File: src/rtl/pmem_loader_if.sv
// Byte-stream handshake into the program-memory loader.
// The producer drives valid/data and the loader answers with ready.
interface pmem_loader_if;
  logic       in_valid;
  logic [7:0] in_data;
  logic       in_ready;

  modport master (output in_valid, output in_data, input in_ready);
  modport slave  (input in_valid, input in_data, output in_ready);
endinterface

File: src/rtl/pmem_loader.sv
// Writable program memory filled from a byte stream (high byte, low byte per word),
// with a combinational fetch port for the CPU and a hold line while loading.
module pmem_loader #(
  parameter int ADDR_W  = 4,
  parameter int INSTR_W = 10,
  parameter int DEPTH   = 2**ADDR_W
) (
  input  logic               clk,
  input  logic               rst,
  input  logic               start,
  pmem_loader_if.slave       s_in,
  input  logic [ADDR_W-1:0]  cpu_addr,
  output logic [INSTR_W-1:0] cpu_instr,
  output logic               cpu_hold,
  output logic               load_done,
  output logic               load_err,
  output logic [ADDR_W:0]    word_count
);

  localparam int HI_W = INSTR_W - 8;
  localparam logic [ADDR_W:0] LAST_WORD = (ADDR_W+1)'(DEPTH - 1);

  typedef enum logic [2:0] {
    IDLE,
    HI,
    LO,
    WR,
    DONE,
    ERR
  } state_t;

  state_t              state_q, state_d;
  logic [HI_W-1:0]     hi_q, hi_d;
  logic [7:0]          lo_q, lo_d;
  logic [ADDR_W:0]     word_count_q, word_count_d;
  logic [INSTR_W-1:0]  mem_q [DEPTH];
  logic [INSTR_W-1:0]  mem_d [DEPTH];
  logic                in_ready;
  logic                xfer;

  // Status lines are pure decodes of the registered state.
  assign in_ready    = (state_q == HI) || (state_q == LO);
  assign s_in.in_ready = in_ready;
  assign xfer        = s_in.in_valid && in_ready;
  assign cpu_hold    = (state_q == HI) || (state_q == LO) ||
                       (state_q == WR) || (state_q == ERR);
  assign load_done   = (state_q == DONE);
  assign load_err    = (state_q == ERR);
  assign word_count  = word_count_q;
  assign cpu_instr   = mem_q[cpu_addr];

  always_ff @(posedge clk) begin
    if (rst) begin
      state_q      <= IDLE;
      hi_q         <= '0;
      lo_q         <= '0;
      word_count_q <= '0;
      mem_q        <= '{default: '0};
    end else begin
      state_q      <= state_d;
      hi_q         <= hi_d;
      lo_q         <= lo_d;
      word_count_q <= word_count_d;
      mem_q        <= mem_d;
    end
  end

  always_comb begin
    state_d      = state_q;
    hi_d         = hi_q;
    lo_d         = lo_q;
    word_count_d = word_count_q;
    mem_d        = mem_q;

    case (state_q)
      IDLE, DONE, ERR: begin
        if (start) begin
          state_d      = HI;
          word_count_d = '0;
        end
      end
      HI: begin
        if (xfer) begin
          // Any set bit above the instruction's top bits marks a corrupt stream.
          if (s_in.in_data[7:HI_W] == '0) begin
            hi_d    = s_in.in_data[HI_W-1:0];
            state_d = LO;
          end else begin
            state_d = ERR;
          end
        end
      end
      LO: begin
        if (xfer) begin
          lo_d    = s_in.in_data;
          state_d = WR;
        end
      end
      WR: begin
        mem_d[word_count_q[ADDR_W-1:0]] = {hi_q, lo_q};
        word_count_d = word_count_q + 1'b1;
        state_d      = (word_count_q == LAST_WORD) ? DONE : HI;
      end
      default: state_d = IDLE;
    endcase
  end

endmodule

File: src/flat_wrapper.sv
// flat-port wrapper written by rule: the top's interface ports become plain ports
module pmem_loader_flat 
#(
  parameter int ADDR_W  = 4,
  parameter int INSTR_W = 10,
  parameter int DEPTH   = 2**ADDR_W
)
  (clk, rst, start, cpu_addr, cpu_instr, cpu_hold, load_done, load_err, word_count, s_in_in_valid, s_in_in_data, s_in_in_ready);
  pmem_loader_if s_in_i ();
  input  logic clk;
  input  logic rst;
  input  logic start;
  input  logic [ADDR_W-1:0] cpu_addr;
  output logic [INSTR_W-1:0] cpu_instr;
  output logic cpu_hold;
  output logic load_done;
  output logic load_err;
  output logic [ADDR_W:0] word_count;
  input wire logic [$bits(s_in_i.in_valid)-1:0] s_in_in_valid;
  input wire logic [$bits(s_in_i.in_data)-1:0] s_in_in_data;
  output wire logic [$bits(s_in_i.in_ready)-1:0] s_in_in_ready;
  assign s_in_i.in_valid = s_in_in_valid;
  assign s_in_i.in_data = s_in_in_data;
  assign s_in_in_ready = s_in_i.in_ready;
  pmem_loader #(.ADDR_W(ADDR_W), .INSTR_W(INSTR_W), .DEPTH(DEPTH)) u_core (.clk(clk), .rst(rst), .start(start), .s_in(s_in_i), .cpu_addr(cpu_addr), .cpu_instr(cpu_instr), .cpu_hold(cpu_hold), .load_done(load_done), .load_err(load_err), .word_count(word_count));
endmodule
File: config.mk
export PLATFORM = ihp-sg13g2
export DESIGN_NAME = pmem_loader_flat
export DESIGN_NICKNAME = d
export VERILOG_FILES = /design/src/rtl/pmem_loader_if.sv /design/src/rtl/pmem_loader.sv /design/src/flat_wrapper.sv
export SDC_FILE = /design/constraint.sdc
export NUM_CORES = 1
export LEC_CHECK = 0
export BUFFER_PORTS_ARGS = -buffer_cell sg13g2_buf_4
export CAP_MARGIN = 25
export CORE_MARGIN = 20
export CORE_UTILIZATION = 61
export DETAILED_ROUTE_END_ITERATION = 6
export MAX_ROUTING_LAYER = Metal4
export PLACE_DENSITY = 0.82
export SYNTH_ARGS = -nofsm -noshare
export SYNTH_HDL_FRONTEND = slang
export SYNTH_SLANG_ARGS = --single-unit
export TNS_END_PERCENT = 100
File: constraint.sdc
create_clock -name clk -period 1.47 [get_ports clk]
set_input_delay 0.147 -clock clk [delete_from_list [all_inputs] [get_ports clk]]
set_output_delay 0.147 -clock clk [all_outputs]
set_load 0.02 [all_outputs]
==> flow_summary.ini, run 1 <==
[logic_synthesis]
synth_seq_cells = 178
synthCells = 947
synth_compound_area_share_pct = 11.50
syn_area_per_cell_sq_um = 18.05
syn-cell-area_sq_um = 17090
yosysSeqAreaShare_pct = 51.03
synth_comb_area_leader = simple AND/OR/NAND/NOR gates
yosysWarnings = 1
synth_xor_area_share_pct = 0.08494
synth_cell_type_count = 33
synth_simple_gate_area_share_pct = 21.03
synth.mux.area_fraction_pct = 8.919

[sta]
setup_viol = 0
layout_min_cycle_time_ns = 1.365
worst_slack_ns = 0.1053
maxSlewViolCount = 0
rsz0062_at_grt = false
fin_setup_tns_ns = 0
timing.fmax_ghz = 0.7328
drv_fanout = 1
finalCritPeriodShare_pct = 92.83
finalHoldViolations = 0
max-slew-margin-rel_pct = 85.21
finClkSkew_ns = 0.01707
worst_pin_slew_ns = 0.3709

[finish]
final_common_cell = nand2_1
area_delta_synth_final_pct = 21.86
drive_gt1_share_pct = 12.99
n_antenna_cell = 0
multi_input_area_sq_um = 7100
layout_common_cells = nand2_1 (224), dfrbpq_1 (178), tiehi (178)
fillers = 1095
fin_nets = 1282
final_util_pct = 76.70
seq_area_sq_um = 8720

[global_route]
overflow = 0
grt_usage_pct = 14.25
grt_pass1_vias = 7767
antenna_found_initial = 0
grt_pass1_wl_um = 51180
grt_max_degree = 17

[power_and_ir_drop]
vdd_drop_max_uv = 9344
power_density_nw_per_um2 = 571.9
leakage_nw = 533.0

[critical_path]
timing.rr.start = u_core.state_q[2]$_SDFFE_PP0P_
rr_worst_depth = 7
rrSetupSlack_ns = 0.11
r2r_end = u_core.mem_q[157]$_SDFFE_PP0P_
worst-setup-path-type = reg2reg
required_ns = 1.72
worst_ep_arrival_time_ns = 1.62
crit_path_start_kind = flip-flop
cp-end-kind = flip-flop
worstPathMaxFanout = 7

[detailed_routing]
drt-metal2-wl_um = 17260
num_vias = 7530
dr.max_layer_used = Metal4
via_per_inst = 5.892
ant_nets = 0
postRouteWirelength_um = 32680
dr_wl_metal4_um = 1110
drtPass1Iterations = 4
route.detailed.drc = 0
drtIter0Drc = 401
detail_route.wl_per_cell_um = 25.57
wl_metal3_um = 14310

[floorplanning]
die_x_um = 207.4
coreArea_sq_um = 27150
start_util_pct = 62.94
ios = 35
die_y_um = 207.4
n_tap_cell = 0
die-area_sq_um = 43010
rows = 43

[outcome]
status = finished with violations
violations = max-fanout violations

[cts]
clkTransAtPathRegs_ns = 0.03
htreeDepth = 5
cts-root-buf = buf_8
cts_tree = built
ctsLongestPathBuffers = 3
clock_sink_count = 178
numCtsBuffers = 49
insertion_delay_ns = 0.38

[min_path]
hold_class = in2reg
min_from = s_in_in_valid
holdPathStages = 5
hold-path-endpoint = u_core.lo_q[4]$_SDFFE_PP0P_

[placement]
routabilityCongestion = 0.6254
portBuffers = 34
dp_hpwl_um = 24050
post-place-ws_ns = 0.07536

[run]
max_cap_viol_count = 0
==> state kept, by name, indices dropped and copies added, names as in the netlist <==
| name | count |
|---|---|
| u_core.state_q | 3 |
| u_core.mem_q | 160 |
| u_core.lo_q | 8 |
| u_core.word_count | 5 |
| u_core.hi_q | 2 |
==> worst max path at each step <==
stage	start	to	cells after the start
floorplan	u_core.state_q[0]$_SDFFE_PP0P_	u_core.mem_q[80]$_SDFFE_PP0P_	8
global placement	u_core.state_q[2]$_SDFFE_PP0P_	u_core.mem_q[80]$_SDFFE_PP0P_	6
detailed placement	u_core.state_q[2]$_SDFFE_PP0P_	u_core.mem_q[147]$_SDFFE_PP0P_	6
CTS	u_core.state_q[2]$_SDFFE_PP0P_	u_core.mem_q[147]$_SDFFE_PP0P_	6
global route	u_core.state_q[2]$_SDFFE_PP0P_	u_core.mem_q[157]$_SDFFE_PP0P_	7
finish	u_core.state_q[2]$_SDFFE_PP0P_	u_core.mem_q[157]$_SDFFE_PP0P_	7
==> stage by stage <==
| stage | power, mW | cells | cell area (sq um) | hold WS, ns |
|---|---|---|---|---|
| finish | 11.91 | 1278 | 20830 | 0.08275 |
| global placement | 7.077 | 1194 | 18960 | 0.2811 |
| detailed placement | 7.078 | 1194 | 18960 | 0.2865 |
| CTS | 11.91 | 1266 | 20680 | 0.05463 |
| floorplan | 6.980 | 1124 | 18370 | 0.2528 |
| global route | 12.18 | 1278 | 20830 | 0.05231 |
==> synthesized netlist by cell type (all sizes together) <==
cell / count / area share [%]
nand2: 234 / 10
dfrbpq: 178 / 51
a21oi: 176 / 9.7
nand2b: 128 / 6.8
buf: 101 / 7.2
mux4: 40 / 8.9
a22oi: 21 / 1.3
nor3: 15 / 1.3
nand3: 8 / 0.42
nor4: 7 / 0.83
nor2: 6 / 0.25
inv: 5 / 0.16
or4: 5 / 0.42
nor2b: 4 / 0.21
or2: 4 / 0.21
a221oi: 3 / 0.25
a21o: 2 / 0.15
and2: 2 / 0.11
o21ai: 2 / 0.11
or3: 2 / 0.15
nand3b: 1 / 0.074
nand4: 1 / 0.064
tiehi: 1 / 0.042
xnor2: 1 / 0.085
==> layout make-up <==
type,count,share of cell area [%]
Multi-Input combinational cell,662,34.09
Inverter,5,0.1307
Clock inverter,14,0.3659
Sequential cell,178,41.87
Tie cell,178,6.203
Timing Repair Buffer,192,10.12
Clock buffer,49,7.223
==> worst max-delay path, cell delays in order, from the launching register on <==
cell and delay [ns]:
dfrbpq_1 0.20, nand3b_1 0.17, buf_1 0.20, buf_1 0.13, or4_1 0.28, buf_2 0.15, nand2_1 0.05, a21oi_1 0.07
==> what timing repair did <==
action | 4_1_cts | 5_1_grt
endpoints found under the setup margin | 0 | 66
resized for setup | 0 | 3
setup buffers | 0 | 12
hold buffers | 9 | 0
endpoints found under the hold margin | 12 | 0
==> where the power goes <==
part           switching (mW)  internal (mW)  total (mW)
clock                    1.60           3.26        4.86
sequential            0.00556           6.57        6.58
combinational           0.250          0.224       0.474
total                    1.86           10.1        11.9
==> cell families after synthesis <==
group / after synthesis
other: 1
buffers and inverters: 106
muxes: 40
AOI/OAI and AO/OA: 204
DFF: 178
xor gates and xnor gates: 1
and+or+nand+nor: 417
==> per-layer routing <==
| metal | GRT usage [%] | up-vias |
|---|---|---|
| Metal5 | - | - |
| Metal1 | - | 3862 |
| Metal2 | 26.15 | 3464 |
| Metal4 | 0.1880 | 0 |
| Metal3 | 15.93 | 204 |
(Power assumes the default switching activity.)
==> inputs of run 2 (changes only) <==
--- a/config.mk
+++ b/config.mk
@@ -7,2 +7,3 @@
 export LEC_CHECK = 0
+export ABC_CLOCK_PERIOD_IN_PS = 1300
 export BUFFER_PORTS_ARGS = -buffer_cell sg13g2_buf_4
==> constraint.sdc (replaced) <==
create_clock -name clk -period 1.3 [get_ports clk]
set_input_delay 0.13 -clock clk [delete_from_list [all_inputs] [get_ports clk]]
set_output_delay 0.13 -clock clk [all_outputs]
set_load 0.01 [all_outputs]
==> flow_summary.ini, run 2 (same netlist as run 1, synthesis figures left out) <==
[cts]
clock_sink_count = 178
htreeDepth = 5
cts_tree = built
clkTransAtPathRegs_ns = 0.03
insertion_delay_ns = 0.38
ctsLongestPathBuffers = 3
numCtsBuffers = 49
cts-root-buf = buf_8

[finish]
top_register = u_core.mem_q
fin_nets = 1296
n_antenna_cell = 0
drive_gt1_share_pct = 15.33
fillers = 1061
final_util_pct = 77.32
layout_common_cells = nand2_1 (218), tiehi (178), dfrbpq_1 (168)
area_delta_synth_final_pct = 22.84
final_common_cell = nand2_1
seq_area_sq_um = 8738
multi_input_area_sq_um = 7132
largest_register_ffs = 160
fin_cells = 1292

[sta]
max-slew-margin-rel_pct = 87.97
finalCritPeriodShare_pct = 99.07
finalHoldViolations = 0
worst_slack_ns = 0.01204
drv_fanout = 1
rsz0062_at_grt = true
timing.fmax_ghz = 0.7764
finClkSkew_ns = 0.004060
worst_pin_slew_ns = 0.3016
maxSlewViolCount = 0
fin_setup_tns_ns = 0
setup_viol = 0
layout_min_cycle_time_ns = 1.288
timing.hold.ws_ns = 0.06685

[critical_path]
worst-setup-path-type = reg2out
timing.rr.start = u_core.state_q[2]$_SDFFE_PP0P_
cpPeakStageDelay_ns = 0.21
worst_ep_arrival_time_ns = 1.16
rrSetupSlack_ns = 0.04
crit_path_start_kind = flip-flop
r2r_end = u_core.mem_q[45]$_SDFFE_PP0P_
cp-end-kind = output pin
rr_worst_depth = 7
required_ns = 1.17
cpMaxStageDelayCell = mux4_1
worstPathMaxFanout = 2
path_cells = mux4_1, a22oi_1, nand2_2, buf_4

[placement]
dp_cells = 1200
routabilityCongestion = 0.6217
portBuffers = 34
dp_hpwl_um = 24080
post-place-ws_ns = -0.06301

[floorplanning]
die_x_um = 207.4
n_tap_cell = 0
die_y_um = 207.4
die-area_sq_um = 43010
rows = 43
coreArea_sq_um = 27150
ios = 35
start_util_pct = 62.94

[outcome]
status = finished with violations
violations = max-fanout violations

[detailed_routing]
route.detailed.drc = 0
drtPass1Iterations = 4
ant_nets = 0
detail_route.wl_per_cell_um = 25.94
via_per_inst = 6.014
num_vias = 7770
drtIter0Drc = 467
postRouteWirelength_um = 33520

[global_route]
grt_max_degree = 17
grt_pass1_wl_um = 51670
grt_pass1_vias = 7805
overflow = 0
grt_usage_pct = 14.29
antenna_found_initial = 0

[power_and_ir_drop]
p_sw_mw = 2.107
pwr-share-comb_pct = 4.0
power_density_nw_per_um2 = 642.7
internal_power_mw = 11.38
leakage_nw = 531.7
swShare_pct = 15.62
vdd_drop_max_uv = 20270
p_seq_share_pct = 55.1
clkPwrFrac_pct = 40.8

[min_path]
holdPathStages = 4
hold_class = in2reg
hold-path-endpoint = u_core.hi_q[0]$_SDFFE_PP0P_
min_from = s_in_in_valid

[run]
max_cap_viol_count = 0
[run 2: worst max-delay path, delay by kind of cell, from the launching register on]
kind / cells / cell delay [ns]
muxes: 1 / 0.21
AOI/OAI and AO/OA: 1 / 0.19
DFF: 1 / 0.18
and+or+nand+nor: 1 / 0.11
buffers and inverters: 1 / 0.09
[run 2: power by group through the flow]
| stage | Clock [mW] | Combinational, mW | Sequential [mW] |
|---|---|---|---|
| floorplan | 0 | 0.383 | 7.50 |
| global placement | 0 | 0.495 | 7.50 |
| detailed placement | 0 | 0.498 | 7.50 |
| CTS | 5.52 | 0.524 | 7.44 |
| global route | 5.76 | 0.586 | 7.44 |
| finish | 5.51 | 0.543 | 7.44 |
[run 2: layout make-up]
type / count / share of cell area, %
clock buffer: 49 / 7.165
clock inverter: 14 / 0.3630
inverter: 5 / 0.1296
multi-input combinational: 662 / 33.98
sequential: 178 / 41.62
tie: 178 / 6.154
timing repair buffer: 206 / 10.59
[run 2: how the worst max path moves through the flow]
stage	slack, ns	to	from	depth (start not counted)
floorplan	0.19	u_core.mem_q[80]$_SDFFE_PP0P_	u_core.state_q[0]$_SDFFE_PP0P_	8
global placement	0.02	u_core.mem_q[66]$_SDFFE_PP0P_	u_core.state_q[2]$_SDFFE_PP0P_	6
detailed placement	-0.06	u_core.mem_q[146]$_SDFFE_PP0P_	u_core.state_q[2]$_SDFFE_PP0P_	6
CTS	-0.008	cpu_instr[4]	u_core.mem_q[54]$_SDFFE_PP0P_	4
global route	-0.05	cpu_instr[4]	u_core.mem_q[14]$_SDFFE_PP0P_	4
finish	0.01	cpu_instr[4]	u_core.mem_q[14]$_SDFFE_PP0P_	4
[run 2: metal layers]
metal / vias up / part of all wire, % / wire length [um] / global-route usage, %
Metal1: 3892 / - / - / -
Metal2: 3654 / 54 / 18000 / 26.59
Metal3: 224 / 42 / 14130 / 15.75
Metal4: 0 / 4.1 / 1388 / 0.1149
Metal5: - / 0 / 0 / -
[run 2: timing repair]
action / CTS / global route
cloned: 0 / 0
hold buffers: 9 / 0
gates resized for setup: 2 / 28
hold endpoints to repair: 11 / 0
setup endpoints to repair: 130 / 101
setup buffers: 5 / 15
pin swaps: 4 / 22
[run 2: metrics by stage]
step	instance area (sq um)	power (mW)
finish	20990	13.49
global route	20990	13.78
CTS	20740	13.48
detailed placement	18960	8.002
global placement	18960	7.997
floorplan	18370	7.885
==> inputs of run 3 (changes only) <==
Settings changed: RECOVER_POWER from default to 25.
==> flow_summary.ini, run 3 (same netlist as run 1, synthesis figures left out) <==
[critical_path]
cpPeakStageDelay_ns = 0.21
crit_path_start = u_core.state_q[2]$_SDFFE_PP0P_
worst-setup-path-type = reg2reg
crit_buf_inv = 3
cpMostUsedCell = buf_4
required_ns = 1.54
crit_path_end = u_core.mem_q[5]$_SDFFE_PP0P_
cpMaxStageDelayCell = dfrbpq_1
crit_path_start_kind = flip-flop
worst_ep_arrival_time_ns = 1.53
timing.rr.start = u_core.state_q[2]$_SDFFE_PP0P_
rr_worst_depth = 7
worstPathMaxFanout = 8
cp_num_cells = 7
cp_top_family = buffers and inverters
rrSetupSlack_ns = 0.008
cp-end-kind = flip-flop
path_cells = nand3b_1, buf_4, buf_1, nor3_2, buf_4, nand2_1, a21oi_1
r2r_end = u_core.mem_q[5]$_SDFFE_PP0P_

[detailed_routing]
detail_route.wl_per_cell_um = 25.90
drtIter0Drc = 480
via_per_inst = 5.995
wl_metal3_um = 14090
route.detailed.drc = 0
dr_wl_metal4_um = 1428
num_vias = 7746
postRouteWirelength_um = 33460
drtPass1Iterations = 4
ant_nets = 0
drt-metal2-wl_um = 17940

[min_path]
holdPathStages = 5
hold_class = in2reg

[power_and_ir_drop]
clkPwrFrac_pct = 40.8
power_density_nw_per_um2 = 644.4
report.power.total_mw = 13.49
p_seq_share_pct = 55.2
leakage_nw = 532.4
internal_power_mw = 11.38
vdd_drop_max_uv = 20140
pwr-share-comb_pct = 4.0
swShare_pct = 15.60
p_sw_mw = 2.104

[run]
max_cap_viol_count = 0

[cts]
cts_tree = built
cts-root-buf = buf_8
numCtsBuffers = 49
ctsLongestPathBuffers = 3
insertion_delay_ns = 0.37
clkTransAtPathRegs_ns = 0.03
htreeDepth = 5
clock_sink_count = 178

[finish]
final_util_pct = 77.09
top_register = u_core.mem_q
layout_common_cells = nand2_1 (218), tiehi (178), dfrbpq_1 (168)
n_antenna_cell = 0
largest_register_ffs = 160
drive_gt1_share_pct = 14.63
layout.cell_area.non_filler_sq_um = 20930
fin_nets = 1296
final_common_cell = nand2_1
area_delta_synth_final_pct = 22.48

[global_route]
overflow = 0
grt_usage_pct = 14.29
grt_pass1_wl_um = 51670
grt_max_degree = 17
grt_pass1_vias = 7805
antenna_found_initial = 0

[sta]
setup_viol = 0
rsz0062_at_grt = true
timing.hold.ws_ns = 0.06425
max-slew-margin-rel_pct = 88.06
timing.fmax_ghz = 0.7739
drv_fanout = 1
finalHoldViolations = 0
worst_pin_slew_ns = 0.2995
finClkSkew_ns = 0.003968
layout_min_cycle_time_ns = 1.292
finalCritPeriodShare_pct = 99.40
maxSlewViolCount = 0

[outcome]
violations = max-fanout violations
status = finished with violations

[placement]
portBuffers = 34
routabilityCongestion = 0.6217
placed_cell_area_sq_um = 18960
dp_hpwl_um = 24080

[floorplanning]
die_x_um = 207.4
rows = 43
die_y_um = 207.4
ios = 35
die-area_sq_um = 43010
n_tap_cell = 0
start_util_pct = 62.94
coreArea_sq_um = 27150
[run 3: cell count changes in the layout (fill, tap and decap cells not counted)]
cell / change
buf_1: +7
buf_4: -4
buf_8: -1
nor3_2: -1
buf_2: -2
nand2b_1: +1
nand2b_2: -1
nor3_1: +1
[run 3: stage by stage]
stage	setup slack [ns]	setup TNS, ns	cells
4_1_cts	-0.007724	-0.007724	1277
3_5_place_dp	-0.06301	-1.313	1200
5_1_grt	-0.05397	-0.6719	1292
3_3_place_gp	0.01824	0	1200
6_report	0.007860	0	1292
2_1_floorplan	0.1896	0	1124
[run 3: power by group through the flow]
stage          combinational (mW)  sequential [mW]  clock (mW)
2_1_floorplan               0.383             7.50           0
3_3_place_gp                0.495             7.50           0
3_5_place_dp                0.498             7.50           0
4_1_cts                     0.524             7.44        5.52
5_1_grt                     0.584             7.44        5.76
6_report                    0.543             7.44        5.51
[run 3: per-layer routing]
| metal | GRT usage [%] | part of all wire [%] | up-vias |
|---|---|---|---|
| Metal3 | 15.75 | 42 | 215 |
| Metal1 | - | - | 3892 |
| Metal5 | - | 0 | - |
| Metal2 | 26.59 | 54 | 3639 |
| Metal4 | 0.1149 | 4.3 | 0 |
[run 3: what timing repair did]
item	4_1_cts	5_1_grt
endpoints found under the hold margin	11	0
setup buffers	5	15
hold buffers	9	0
resized for setup	2	28
setup endpoints to repair	130	101
pin swaps	4	22
[run 3: worst min-delay path by stage]
stage	start	endpoint	slack, ns
2_1_floorplan	s_in_in_data[0]	u_core.lo_q[0]$_SDFFE_PP0P_	0.24
3_5_place_dp	u_core.mem_q[73]$_SDFFE_PP0P_	u_core.mem_q[73]$_SDFFE_PP0P_	0.29
5_1_grt	s_in_in_valid	u_core.hi_q[0]$_SDFFE_PP0P_	0.07
3_3_place_gp	u_core.mem_q[153]$_SDFFE_PP0P_	u_core.mem_q[153]$_SDFFE_PP0P_	0.28
6_report	s_in_in_valid	u_core.hi_q[1]$_SDFFE_PP0P_	0.06
4_1_cts	s_in_in_valid	u_core.hi_q[0]$_SDFFE_PP0P_	0.04
[run 3: layout make-up]
cell class	count	area, sq um
Sequential cell	178	8738
Multi-Input combinational cell	662	7120
Fill cell	1071	6220
Timing Repair Buffer	206	2174
Clock buffer	49	1504
Tie cell	178	1292
Clock inverter	14	76.20
Inverter	5	27.22
[run 3: worst min-delay path, stage by stage]
cell and delay (ns):
buf_4 0.06, inv_1 0.05, nor3_1 0.06, nand3_1 0.05, a21oi_1 0.05
